$ cat config.mk
export PLATFORM = ihp-sg13g2
export DESIGN_NAME = acc_result_pack
export DESIGN_NICKNAME = d
export VERILOG_FILES = /design/src/rtl/acc_result_pack.sv
export SDC_FILE = /design/constraint.sdc
export NUM_CORES = 1
export LEC_CHECK = 0
export ABC_AREA = 1
export BUFFER_PORTS_ARGS = -buffer_cell sg13g2_buf_2
export CAP_MARGIN = 25
export CELL_PAD_IN_SITES_DETAIL_PLACEMENT = 1
export CELL_PAD_IN_SITES_GLOBAL_PLACEMENT = 1
export CORE_ASPECT_RATIO = 1.75
export CORE_UTILIZATION = 40
export CTS_BUF_LIST = sg13g2_buf_8 sg13g2_buf_16
export DETAILED_ROUTE_END_ITERATION = 16
export MAX_ROUTING_LAYER = Metal4
export PLACE_DENSITY = 0.69
export SLEW_MARGIN = 15
export SYNTH_ARGS = -nofsm -noshare
export SYNTH_HDL_FRONTEND = slang
export SYNTH_SLANG_ARGS = --single-unit
$ cat constraint.sdc
create_clock -name I_clk -period 5.9 [get_ports I_clk]
set_input_delay 0.295 -clock I_clk [delete_from_list [all_inputs] [get_ports I_clk]]
set_output_delay 0.295 -clock I_clk [all_outputs]
set_load 0.03 [all_outputs]
$ cat src/rtl/acc_result_pack.sv
// Requantizes accumulator results (rounding shift + saturation), packs C_PACK lanes
// per word and buffers packed words in a small FWFT FIFO; dropped words set a sticky flag.
module acc_result_pack #(
  parameter int C_IN    = 13,
  parameter int C_OUT   = 8,
  parameter int C_SHIFT = 4,
  parameter int C_PACK  = 4,
  parameter int C_DEPTH = 4
) (
  input  logic                        I_clk,
  input  logic                        I_rst,
  input  logic                        I_result_rdy,
  input  logic [C_IN-1:0]             I_result,
  input  logic [C_SHIFT-1:0]          I_shift,
  input  logic                        I_flush,
  output logic                        O_data_valid,
  input  logic                        I_data_ready,
  output logic [C_PACK*C_OUT-1:0]     O_data,
  output logic [$clog2(C_DEPTH):0]    O_count,
  output logic                        O_overflow
);

  localparam int XW = C_IN + 1;
  localparam int CW = $clog2(C_PACK);
  localparam int PW = $clog2(C_DEPTH);
  localparam int WW = C_PACK * C_OUT;
  localparam logic signed [XW-1:0] SAT_MAX = XW'((1 << (C_OUT - 1)) - 1);
  localparam logic signed [XW-1:0] SAT_MIN = XW'(-(1 << (C_OUT - 1)));
  localparam logic [CW-1:0]        LANE_LAST = CW'(C_PACK - 1);
  localparam logic [PW:0]          CNT_FULL  = (PW + 1)'(C_DEPTH);

  // Stage 1: quantize
  logic signed [XW-1:0] w_x, w_rnd, w_sum, w_shr;
  logic [C_OUT-1:0]     w_q;
  logic [C_OUT-1:0]     r_q;
  logic                 r_q_valid;
  logic                 r_flush_d;

  // One extra bit of headroom keeps the rounding add from wrapping.
  always_comb begin
    w_x   = {I_result[C_IN-1], I_result};
    w_rnd = '0;
    if (I_shift != '0) w_rnd = XW'(1) << (I_shift - 1'b1);
    w_sum = w_x + w_rnd;
    w_shr = w_sum >>> I_shift;
    if (w_shr > SAT_MAX)      w_q = SAT_MAX[C_OUT-1:0];
    else if (w_shr < SAT_MIN) w_q = SAT_MIN[C_OUT-1:0];
    else                      w_q = w_shr[C_OUT-1:0];
  end

  always_ff @(posedge I_clk) begin
    if (I_rst) begin
      r_q       <= '0;
      r_q_valid <= 1'b0;
      r_flush_d <= 1'b0;
    end else begin
      r_q       <= w_q;
      r_q_valid <= I_result_rdy;
      r_flush_d <= I_flush;
    end
  end

  // Stage 2: pack. A non-zero lane counter means the packer holds lanes.
  logic [CW-1:0] r_lane;
  logic [WW-1:0] r_pack;
  logic [WW-1:0] w_word;
  logic          w_complete;

  always_comb begin
    w_word = r_pack;
    if (r_q_valid) w_word[r_lane*C_OUT +: C_OUT] = r_q;
    w_complete = (r_q_valid && (r_lane == LANE_LAST)) ||
                 (r_flush_d && (r_q_valid || (r_lane != '0)));
  end

  always_ff @(posedge I_clk) begin
    if (I_rst) begin
      r_lane <= '0;
      r_pack <= '0;
    end else if (w_complete) begin
      r_lane <= '0;
      r_pack <= '0;
    end else if (r_q_valid) begin
      r_lane <= r_lane + 1'b1;
      r_pack <= w_word;
    end
  end

  // FIFO. Handshake: a word transfers on a rising edge where O_data_valid && I_data_ready;
  // O_data/O_data_valid depend only on FIFO state, never on I_data_ready.
  logic [WW-1:0] r_mem [C_DEPTH];
  logic [PW-1:0] r_wr_ptr, r_rd_ptr;
  logic [PW:0]   r_count;
  logic          r_overflow;
  logic          w_full, w_pop, w_push, w_drop;

  always_comb begin
    w_full = (r_count == CNT_FULL);
    w_pop  = (r_count != '0) && I_data_ready;
    w_push = w_complete && (!w_full || w_pop);
    w_drop = w_complete && w_full && !w_pop;
  end

  always_ff @(posedge I_clk) begin
    if (w_push) r_mem[r_wr_ptr] <= w_word;
  end

  always_ff @(posedge I_clk) begin
    if (I_rst) begin
      r_wr_ptr   <= '0;
      r_rd_ptr   <= '0;
      r_count    <= '0;
      r_overflow <= 1'b0;
    end else begin
      if (w_push) r_wr_ptr <= r_wr_ptr + 1'b1;
      if (w_pop)  r_rd_ptr <= r_rd_ptr + 1'b1;
      if (w_push && !w_pop)      r_count <= r_count + 1'b1;
      else if (w_pop && !w_push) r_count <= r_count - 1'b1;
      if (w_drop) r_overflow <= 1'b1;
    end
  end

  always_comb begin
    O_data_valid = (r_count != '0);
    O_data       = O_data_valid ? r_mem[r_rd_ptr] : '0;
    O_count      = r_count;
    O_overflow   = r_overflow;
  end

endmodule

==> metrics.txt, run 1 <==
status finished with violations; violated checks max-fanout violations; pin count of the biggest net entering global routing 17; number of gates resized after cts 0; NetSw 0.0008731 W; placer congestion estimate 0.6306; Syn Inst Count 1185; setup slack after placement 3.021 ns; post-detailed-route DRC marker count 0; worst voltage drop across the vdd grid 6.845 mV; post-route Metal2 wirelength 20560 um; vias after detailed routing 8071; transition time of the tightest slew-check pin 0.5160 ns; clock root cell sg13g2_buf_8; synthesized cell area 17200 sq um; initial standard-cell utilization of the core 0.4040; fmax 402.3 MHz; cell leakage power 1317 nW; clk slew on worst S/H paths 0.03 ns; most common cell after layout, fill and taps aside sg13g2_a21oi_1; Clock Skews 0.01491 ns; internal cell power 0.002884 W; highest fanout seen on the critical path 8; first-pass GRT wire length 55020 um; number of buffers created by CTS 49; predominant post-synthesis flop cell sg13g2_dfrbpq_1; RSZ-0062 raised after global routing no; total routing usage reported by global routing 0.1099; Fin. Hold Viols 0; minimum clock period 2.486 ns; number of distinct standard cells referenced by the synthesized netlist 31; crit share post-route 0.4214; Setup Viol. Count Final 0; flip-flop and latch count after synthesis 182; max-capacitance violation count 0; Final TNS setup 0 ns; synthesized area per cell 14.52 sq um; layout cell share with drive strength beyond 1 0.1096; die span in y 309.4 um; DRT Pass-1 Iters 4; post-DR vias/cell 5.359; clk sink count 182; total of fill cells in the finished design 3093; Power Total 0.003759 W; Clk Latency, worst-skew pair 0.38 ns; path category of the worst min-delay check in -> reg; sequential element share of the synthesized area 0.5182; final-layout worst hold slack 0.08605 ns; number of nets in the final layout 1520; cell repeated most along the worst path sg13g2_nand2_2; path type of the worst setup path in -> reg; total overflow reported by the global router 0; crit end category register; switch share 0.2323; wire per inst 22.61 um; Longest Clk Path Bufs 3; via count of the first global-routing pass 8614; number of max-fanout violations in the final report 1; Multi-input gate area 6840 sq um; post-detailed-placement half-perimeter wirelength 27310 um; slew margin rel. 0.7942; num tapcells 0; core area 42590 sq um; antenna violations before repair 0; proportion of power drawn by combinational gates 0.171; least setup slack across all paths after layout 3.414 ns; Synth Warn # 1; clock network fraction of total power 0.320; number of ports placed on the die boundary 59; detailed router's first-iteration violation count 266; Critical-path top delay cell sg13g2_nor2_1; area enclosed by the die boundary 59320 sq um; delay of the slowest cell on the worst path 0.20 ns; antenna diode count 0; arrival time of data at the critical path endpoint 2.74 ns; number of levels in the clock H-tree 5; Std-Cell Rows 72; Metal3 wire length 12850 um; commonest non-fill, non-tap cells in the layout sg13g2_a21oi_1 (214), sg13g2_dfrbpq_1 (182), sg13g2_tiehi (182); signed area change from the synthesized netlist to the final layout 20.29%; length of routed Metal4 wiring 642 um; Power Density 181.6 nW/um^2; Req. time, crit path 6.15 ns; total wire length after detailed routing 34040 um; critical path startpoint category input port; CTS tree built; postcts setup bufs 0; hold-fix buffer count after cts 0; count of pins over their slew limit 0; residual antenna-violating net count after detailed routing 0; Chip Width 191.8 um; sequential cell fraction of total power 0.510; storage element area 8916 sq um; count of port buffers added during placement 58
==> per-stage QoR <==
step | cells | utilization | area (sq um)
floorplan | 1366 | - | 18520
CTS | 1506 | 0.4859 | 20700
finish | 1506 | 0.4859 | 20700
global placement | 1447 | 0.4493 | 19140
global route | 1506 | 0.4859 | 20700
detailed placement | 1447 | 0.4493 | 19140
==> power by group through the flow <==
stage	sequential [W]	combinational [W]	clock [W]
floorplan	0.00192	0.000435	0
global placement	0.00193	0.000644	0
detailed placement	0.00193	0.000654	0
CTS	0.00192	0.000658	0.00122
global route	0.00193	0.000726	0.00128
finish	0.00192	0.000642	0.00120
==> Yosys cell counts (6+ instances only) <==
library cell,count,share of area
sg13g2_buf_1,65,0.027
sg13g2_nand2_1,114,0.048
sg13g2_nand3_1,35,0.018
sg13g2_nor2_1,166,0.070
sg13g2_nor3_1,12,0.0063
sg13g2_o21ai_1,140,0.074
sg13g2_nand2_2,39,0.025
sg13g2_a21oi_1,214,0.11
sg13g2_nor2b_1,12,0.0063
sg13g2_inv_1,142,0.045
sg13g2_xnor2_1,7,0.0059
sg13g2_a21o_1,8,0.0059
sg13g2_a21oi_2,7,0.0059
sg13g2_dfrbpq_1,182,0.52
sg13g2_xor2_1,6,0.0051
==> layout make-up <==
class / instances / share of cell area
repair buffers: 153 / 0.05874
tie cells: 182 / 0.06383
clock buffers: 49 / 0.07268
multi-input cells: 782 / 0.3305
inverters: 148 / 0.04077
flip-flops and latches: 182 / 0.4308
clock inverters: 10 / 0.002630
==> routing by layer <==
layer	up-vias	share of wire	GRT usage
Metal5	-	0	-
Metal1	4424	-	-
Metal2	3586	0.60	0.2203
Metal3	61	0.38	0.1084
Metal4	0	0.019	0.001564
==> registers in the layout, summed over array words and instances, names as in the netlist, named ones only <==
name / count
r_q: 8
r_flush_d: 1
O_count: 3
r_wr_ptr: 2
O_overflow: 1
r_pack: 32
r_mem: 128
r_lane: 2
r_rd_ptr: 2
r_q_valid: 1
==> path summary, 6_finish.rpt <==
kind / start / end / slack (ns) / cells past startpoint
worst max-delay path: I_shift[1] / r_q[7]$_SDFF_PP0_ / 3.41 / 29
worst min-delay path: I_flush / r_flush_d$_SDFF_PP0_ / 0.09 / 2
worst max register to register: r_q_valid$_SDFF_PP0_ / r_mem[3][31]$_DFFE_PP_ / 3.43 / 14
worst min register to register: r_mem[1][17]$_DFFE_PP_ / r_mem[1][17]$_DFFE_PP_ / 0.30 / 2
==> logic make-up (layout without fill, tap and decap cells) <==
family          count (synthesis)  count (layout)  share of synthesized area
simple gates                  397             397                     0.1858
compound gates                371             371                     0.1997
buf+inv                       220             360                    0.08374
flops                         182             182                     0.5182
xor+xnor                       13              13                    0.01097
other cells                     1             182                  0.0004219
mux                             1               1                   0.001055
==> critical path, delay by kind of cell <==
kind / cells / cell delay (ns)
AO/OA/AOI/OAI: 2 / 0.31
buffers and inverters: 3 / 0.32
AND/OR/NAND/NOR: 24 / 1.81
No activity file was read; power rests on OpenSTA's default activity.
==> run 2: changes to the inputs <==
Clock period 5.9 ns to 2.3 ns, I/O delays scaled along.
==> run 2 against run 1 <==
Compared with the run above:
- via count up 2.2%
- worst hold slack better by 0.0071 ns
- clock-buffer cell count unchanged
- clock power rose to 2.6 times the previous value
- wire length up 4.8%
- utilization up 1.1 points
- final area up 2.2%
- the run still ends with max-fanout violations unresolved
- non-clock buffer count up 53
- clock skew down 0.0033 ns
- combinational power rose to 2.6 times the previous value
==> metrics.txt, run 2 (same netlist as run 1, synthesis figures left out) <==
status finished with violations; violated checks max-fanout violations; internal reg-to-reg setup slack 0.30 ns; signed area change from the synthesized netlist to the final layout 22.96%; highest fanout seen on the critical path 8; final-layout worst hold slack 0.09311 ns; area enclosed by the die boundary 59320 sq um; Layout Utilization 0.4967; antenna violations before repair 0; largest registers r_mem: 128 flops, r_pack: 32 flops, r_q: 8 flops; number of nets in the final layout 1573; NetSw 0.002269 W; Chip Width 191.8 um; number of ports placed on the die boundary 59; number of max-fanout violations in the final report 1; num tapcells 0; transition time of the tightest slew-check pin 0.4440 ns; total overflow reported by the global router 0; length of routed Metal4 wiring 510 um; total routing usage reported by global routing 0.1168; Clk Latency, worst-skew pair 0.38 ns; clk sink count 182; number of buffers created by CTS 49; CTS tree built; cell leakage power 1298 nW; setup slack after placement -0.1165 ns; antenna diode count 0; clock network fraction of total power 0.319; postcts setup bufs 0; cell count of the worst hold path 5; die span in y 309.4 um; critical path startpoint category input port; count of port buffers added during placement 58; initial standard-cell utilization of the core 0.4040; post-DR vias/cell 5.289; clk slew on worst S/H paths 0.03 ns; layout cell share with drive strength beyond 1 0.1110; arrival time of data at the critical path endpoint 2.26 ns; final standard cell count with taps included and fillers excluded 1559; Worst Reg2Reg Path Length in Cells 13; commonest non-fill, non-tap cells in the layout sg13g2_a21oi_1 (214), sg13g2_dfrbpq_1 (182), sg13g2_tiehi (182); DRT Pass-1 Iters 4; worst voltage drop across the vdd grid 7.480 mV; sink of the worst hold path O_overflow$_SDFFE_PP0P_; vias after detailed routing 8246; RSZ-0062 raised after global routing no; Std-Cell Rows 72; placer congestion estimate 0.6194; Metal3 wire length 13430 um; residual antenna-violating net count after detailed routing 0; Post-Place Cells 1495; clock root cell sg13g2_buf_8; Fin. Hold Viols 0; minimum clock period 2.012 ns; number of flip-flops in the largest register 128; slew margin rel. 0.8229; core area 42590 sq um; max-capacitance violation count 0; wire per inst 22.88 um; post-route Metal2 wirelength 21730 um; switch share 0.2342; Setup Viol. Count Final 0; detailed router's first-iteration violation count 433; post-detailed-placement half-perimeter wirelength 28310 um; Crit Reg-Reg Endpoint r_mem[3][19]$_DFFE_PP_; most common cell after layout, fill and taps aside sg13g2_a21oi_1; pin count of the biggest net entering global routing 17; r2r startpoint r_q_valid$_SDFF_PP0_; path category of the worst min-delay check in -> reg; Clock Skews 0.01166 ns; total wire length after detailed routing 35680 um; via count of the first global-routing pass 8951; internal cell power 0.007418 W; Final TNS setup 0 ns; proportion of power drawn by combinational gates 0.174; crit share post-route 0.8747; least setup slack across all paths after layout 0.2883 ns; Longest Clk Path Bufs 3; sequential cell fraction of total power 0.507; crit end category register; Power Density 458.0 nW/um^2; path type of the worst setup path in -> reg; register with the highest flop count r_mem; origin of the worst min-delay path I_data_ready; first-pass GRT wire length 57870 um; fmax 497.1 MHz; number of levels in the clock H-tree 5; Req. time, crit path 2.55 ns; post-detailed-route DRC marker count 0; count of pins over their slew limit 0
[run 2: metal layers]
metal	part of all wire	vias to the layer above	track usage
Metal3	0.38	62	0.1171
Metal2	0.61	3638	0.2326
Metal4	0.014	0	0.0006704
Metal1	-	4546	-
Metal5	0	-	-
[run 2: area by class of cell]
type                       count  area, sq um
fill                        3056        21430
sequential                   182         8916
multi-input combinational    782         6840
timing repair buffer         206         1675
clock buffer                  49         1504
tie                          182         1321
inverter                     148        843.7
clock inverter                10        54.43
[run 2: what timing repair did]
action,4_1_cts,5_1_grt
hold buffers,5,0
endpoints found under the hold margin,3,0
resized for setup,0,0
[run 2: worst max path at each step]
stage / start / endpoint / cells after the start
after floorplan: I_shift[2] / r_q[4]$_SDFF_PP0_ / 27
after global placement: I_shift[0] / r_q[0]$_SDFF_PP0_ / 26
after detailed placement: I_shift[0] / r_q[0]$_SDFF_PP0_ / 27
after CTS: I_shift[0] / r_q[0]$_SDFF_PP0_ / 26
after global routing: I_shift[0] / r_q[0]$_SDFF_PP0_ / 26
final: I_shift[0] / r_q[0]$_SDFF_PP0_ / 27
[run 2: critical path, stage by stage]
cell            delay [ns]
sg13g2_buf_2          0.14
sg13g2_nor2_1         0.17
sg13g2_a21oi_1        0.12
sg13g2_o21ai_1        0.15
sg13g2_nand2_2        0.07
sg13g2_nand2_2        0.04
sg13g2_nand3_1        0.09
sg13g2_nand2_2        0.05
sg13g2_nand2_2        0.06
sg13g2_nand2_2        0.04
sg13g2_nand3_1        0.10
sg13g2_nand2_2        0.06
sg13g2_nand2_2        0.05
sg13g2_nand2_2        0.04
sg13g2_nand2_2        0.06
sg13g2_nand2_2        0.05
sg13g2_nand2_2        0.07
sg13g2_nand2_2        0.05
sg13g2_nand2_1        0.05
sg13g2_nand3_1        0.06
sg13g2_nand3_1        0.11
sg13g2_nand2_2        0.06
sg13g2_nand2_2        0.05
sg13g2_nor2b_2        0.09
sg13g2_nand2_2        0.04
sg13g2_nand2_2        0.15
sg13g2_a21oi_2        0.10
[run 2: power by group through the flow]
stage | registers (W) | logic, W | clock network, W
6_report | 0.00491 | 0.00169 | 0.00309
3_5_place_dp | 0.00495 | 0.00171 | 0
2_1_floorplan | 0.00492 | 0.00112 | 0
4_1_cts | 0.00492 | 0.00172 | 0.00314
5_1_grt | 0.00494 | 0.00192 | 0.00328
3_3_place_gp | 0.00494 | 0.00168 | 0
[run 2: stage by stage]
stage / instance area (sq um) / power, W
after floorplan: 18520 / 0.006035
after global placement: 19510 / 0.006620
after detailed placement: 19510 / 0.006658
after CTS: 21150 / 0.009780
after global routing: 21150 / 0.01015
final: 21150 / 0.009688
==> run 3: changes to the inputs <==
Settings changed: CORE_UTILIZATION 40 to 48, PLACE_DENSITY 0.69 to 0.81.
==> run 3 against run 2 <==
Compared with the run above:
- the flow still finishes with violations (max-fanout violations)
- worst hold slack worse by 0.026 ns
- final area decreased by 0.46%
- power barely moved
- clock-buffer cell count stayed put
- register-to-register slack lost 0.04 ns
- cell count decreased by 0.58%
- via count grew 3.0%
- largest power group unchanged
==> metrics.txt, run 3 (same netlist as run 1, synthesis figures left out) <==
CTS tree built; wire per inst 23.37 um; number of nets in the final layout 1564; num tapcells 0; Power Density 460.5 nW/um^2; status finished with violations; DRT Pass-1 Iters 4; via count of the first global-routing pass 8704; Final TNS setup 0 ns; total wire length after detailed routing 36220 um; violated checks max-fanout violations; vias after detailed routing 8497; Clock Skews 0.03181 ns; Setup Viol. Count Final 0; count of port buffers added during placement 58; max-capacitance violation count 0; standard cell area after detailed placement 19450 sq um; die span in y 285.4 um; number of flip-flops in the largest register 128; postcts setup bufs 0; RSZ-0062 raised after global routing no; hold-fix buffer count after cts 3; Worst Reg2Reg Path Length in Cells 13; number of buffers created by CTS 49; count of pins over their slew limit 0; core area 35030 sq um; Clk Latency, worst-skew pair 0.39 ns; residual antenna-violating net count after detailed routing 0; minimum clock period 2.043 ns; total overflow reported by the global router 0; most common cell after layout, fill and taps aside sg13g2_a21oi_1; Post-Place Cells 1488; post-DR vias/cell 5.482; area enclosed by the die boundary 50840 sq um; worst voltage drop across the vdd grid 9.794 mV; origin of the worst min-delay path I_data_ready; arrival time of data at the critical path endpoint 2.29 ns; total routing usage reported by global routing 0.1350; crit end category register; clk sink count 182; post-detailed-placement half-perimeter wirelength 27960 um; critical path startpoint category register; highest fanout seen on the critical path 8; path type of the worst setup path reg -> reg; post-detailed-route DRC marker count 0; cell count of the worst hold path 5; Layout Utilization 0.6011; number of gates resized after cts 0; crit share post-route 0.8885; Post-Layout Inst Area 21060 sq um; number of ports placed on the die boundary 59; detailed router's first-iteration violation count 446; first-pass GRT wire length 57800 um; total of fill cells in the finished design 2469; initial standard-cell utilization of the core 0.4912; layout cell share with drive strength beyond 1 0.1116; signed area change from the synthesized netlist to the final layout 22.39%; Power Total 0.009697 W; Metal3 track demand over resource in global routing 0.1258; transition time of the tightest slew-check pin 0.2671 ns; cell leakage power 820.5 nW; Multi-input gate area 6840 sq um; largest registers r_mem: 128 flops, r_pack: 32 flops, r_q: 8 flops; commonest non-fill, non-tap cells in the layout sg13g2_a21oi_1 (214), sg13g2_dfrbpq_1 (182), sg13g2_tiehi (182); storage element area 8916 sq um; sink of the worst hold path O_overflow$_SDFFE_PP0P_; GRT busiest layer Metal2; Crit Reg-Reg Endpoint r_mem[3][30]$_DFFE_PP_; register with the highest flop count r_mem; Chip Width 178.1 um; slew margin rel. 0.8935; Std-Cell Rows 65; pin count of the biggest net entering global routing 17; final standard cell count with taps included and fillers excluded 1550; Fin. Hold Viols 0; placer congestion estimate 0.6161; number of levels in the clock H-tree 5; clk slew on worst S/H paths 0.03 ns; number of max-fanout violations in the final report 1; internal reg-to-reg setup slack 0.26 ns; clock root cell sg13g2_buf_8; Metal4 routing resource usage after global routing 0.002088; Req. time, crit path 2.55 ns; antenna violations before repair 0; antenna diode count 0; r2r startpoint r_q_valid$_SDFF_PP0_; path category of the worst min-delay check in -> reg; Metal2 Resource Use GR 0.2795; Longest Clk Path Bufs 3; fmax 489.4 MHz
run 3: cell types whose count changed in the layout (fill, tap and decap cells not counted), sizes merged:
cell,delta
dlygate4sd3,-2
buf,-7
run 3: how the worst max path moves through the flow:
stage / from / end / slack (ns) / cells past startpoint
after floorplan: I_shift[2] / r_q[4]$_SDFF_PP0_ / 0.18 / 27
after global placement: I_shift[2] / r_q[4]$_SDFF_PP0_ / 0.006 / 25
after detailed placement: I_shift[0] / r_q[4]$_SDFF_PP0_ / -0.08 / 29
after CTS: r_q_valid$_SDFF_PP0_ / r_mem[3][30]$_DFFE_PP_ / 0.23 / 13
after global routing: I_shift[0] / r_q[5]$_SDFF_PP0_ / 0.02 / 29
final: r_q_valid$_SDFF_PP0_ / r_mem[3][30]$_DFFE_PP_ / 0.26 / 13
run 3: layer usage:
layer / share of wire / routed length (um)
Metal2: 0.61 / 22060
Metal3: 0.36 / 12860
Metal4: 0.036 / 1302
Metal5: 0 / 0
run 3: through the flow:
stage	hold slack (ns)	setup slack (ns)
global route	0.1042	0.01706
floorplan	0.2051	0.1794
global placement	0.2747	0.005796
finish	0.06739	0.2565
CTS	0.06252	0.2338
detailed placement	0.2729	-0.08323
run 3: final cells by class:
type                       count  share of cell area
sequential                   182              0.4234
multi-input combinational    782              0.3249
timing repair buffer         197             0.07488
clock buffer                  49             0.07143
tie                          182             0.06273
inverter                     148             0.04007
clock inverter                10            0.002585
run 3: critical path, cell delays in order (launching register included):
cell             delay [ns]
sg13g2_dfrbpq_1        0.20
sg13g2_nand2_1         0.10
sg13g2_nor2_1          0.24
sg13g2_inv_1           0.07
sg13g2_a22oi_1         0.18
sg13g2_nand2_1         0.16
sg13g2_inv_1           0.07
sg13g2_nand2_1         0.10
sg13g2_nor2_1          0.11
sg13g2_buf_2           0.14
sg13g2_buf_2           0.16
sg13g2_buf_1           0.20
sg13g2_nor2_1          0.09
sg13g2_a21oi_1         0.11
run 3: where the power goes:
group          internal, W  switching (W)
combinational     0.000545        0.00113
sequential         0.00479       0.000139
clock              0.00208        0.00102
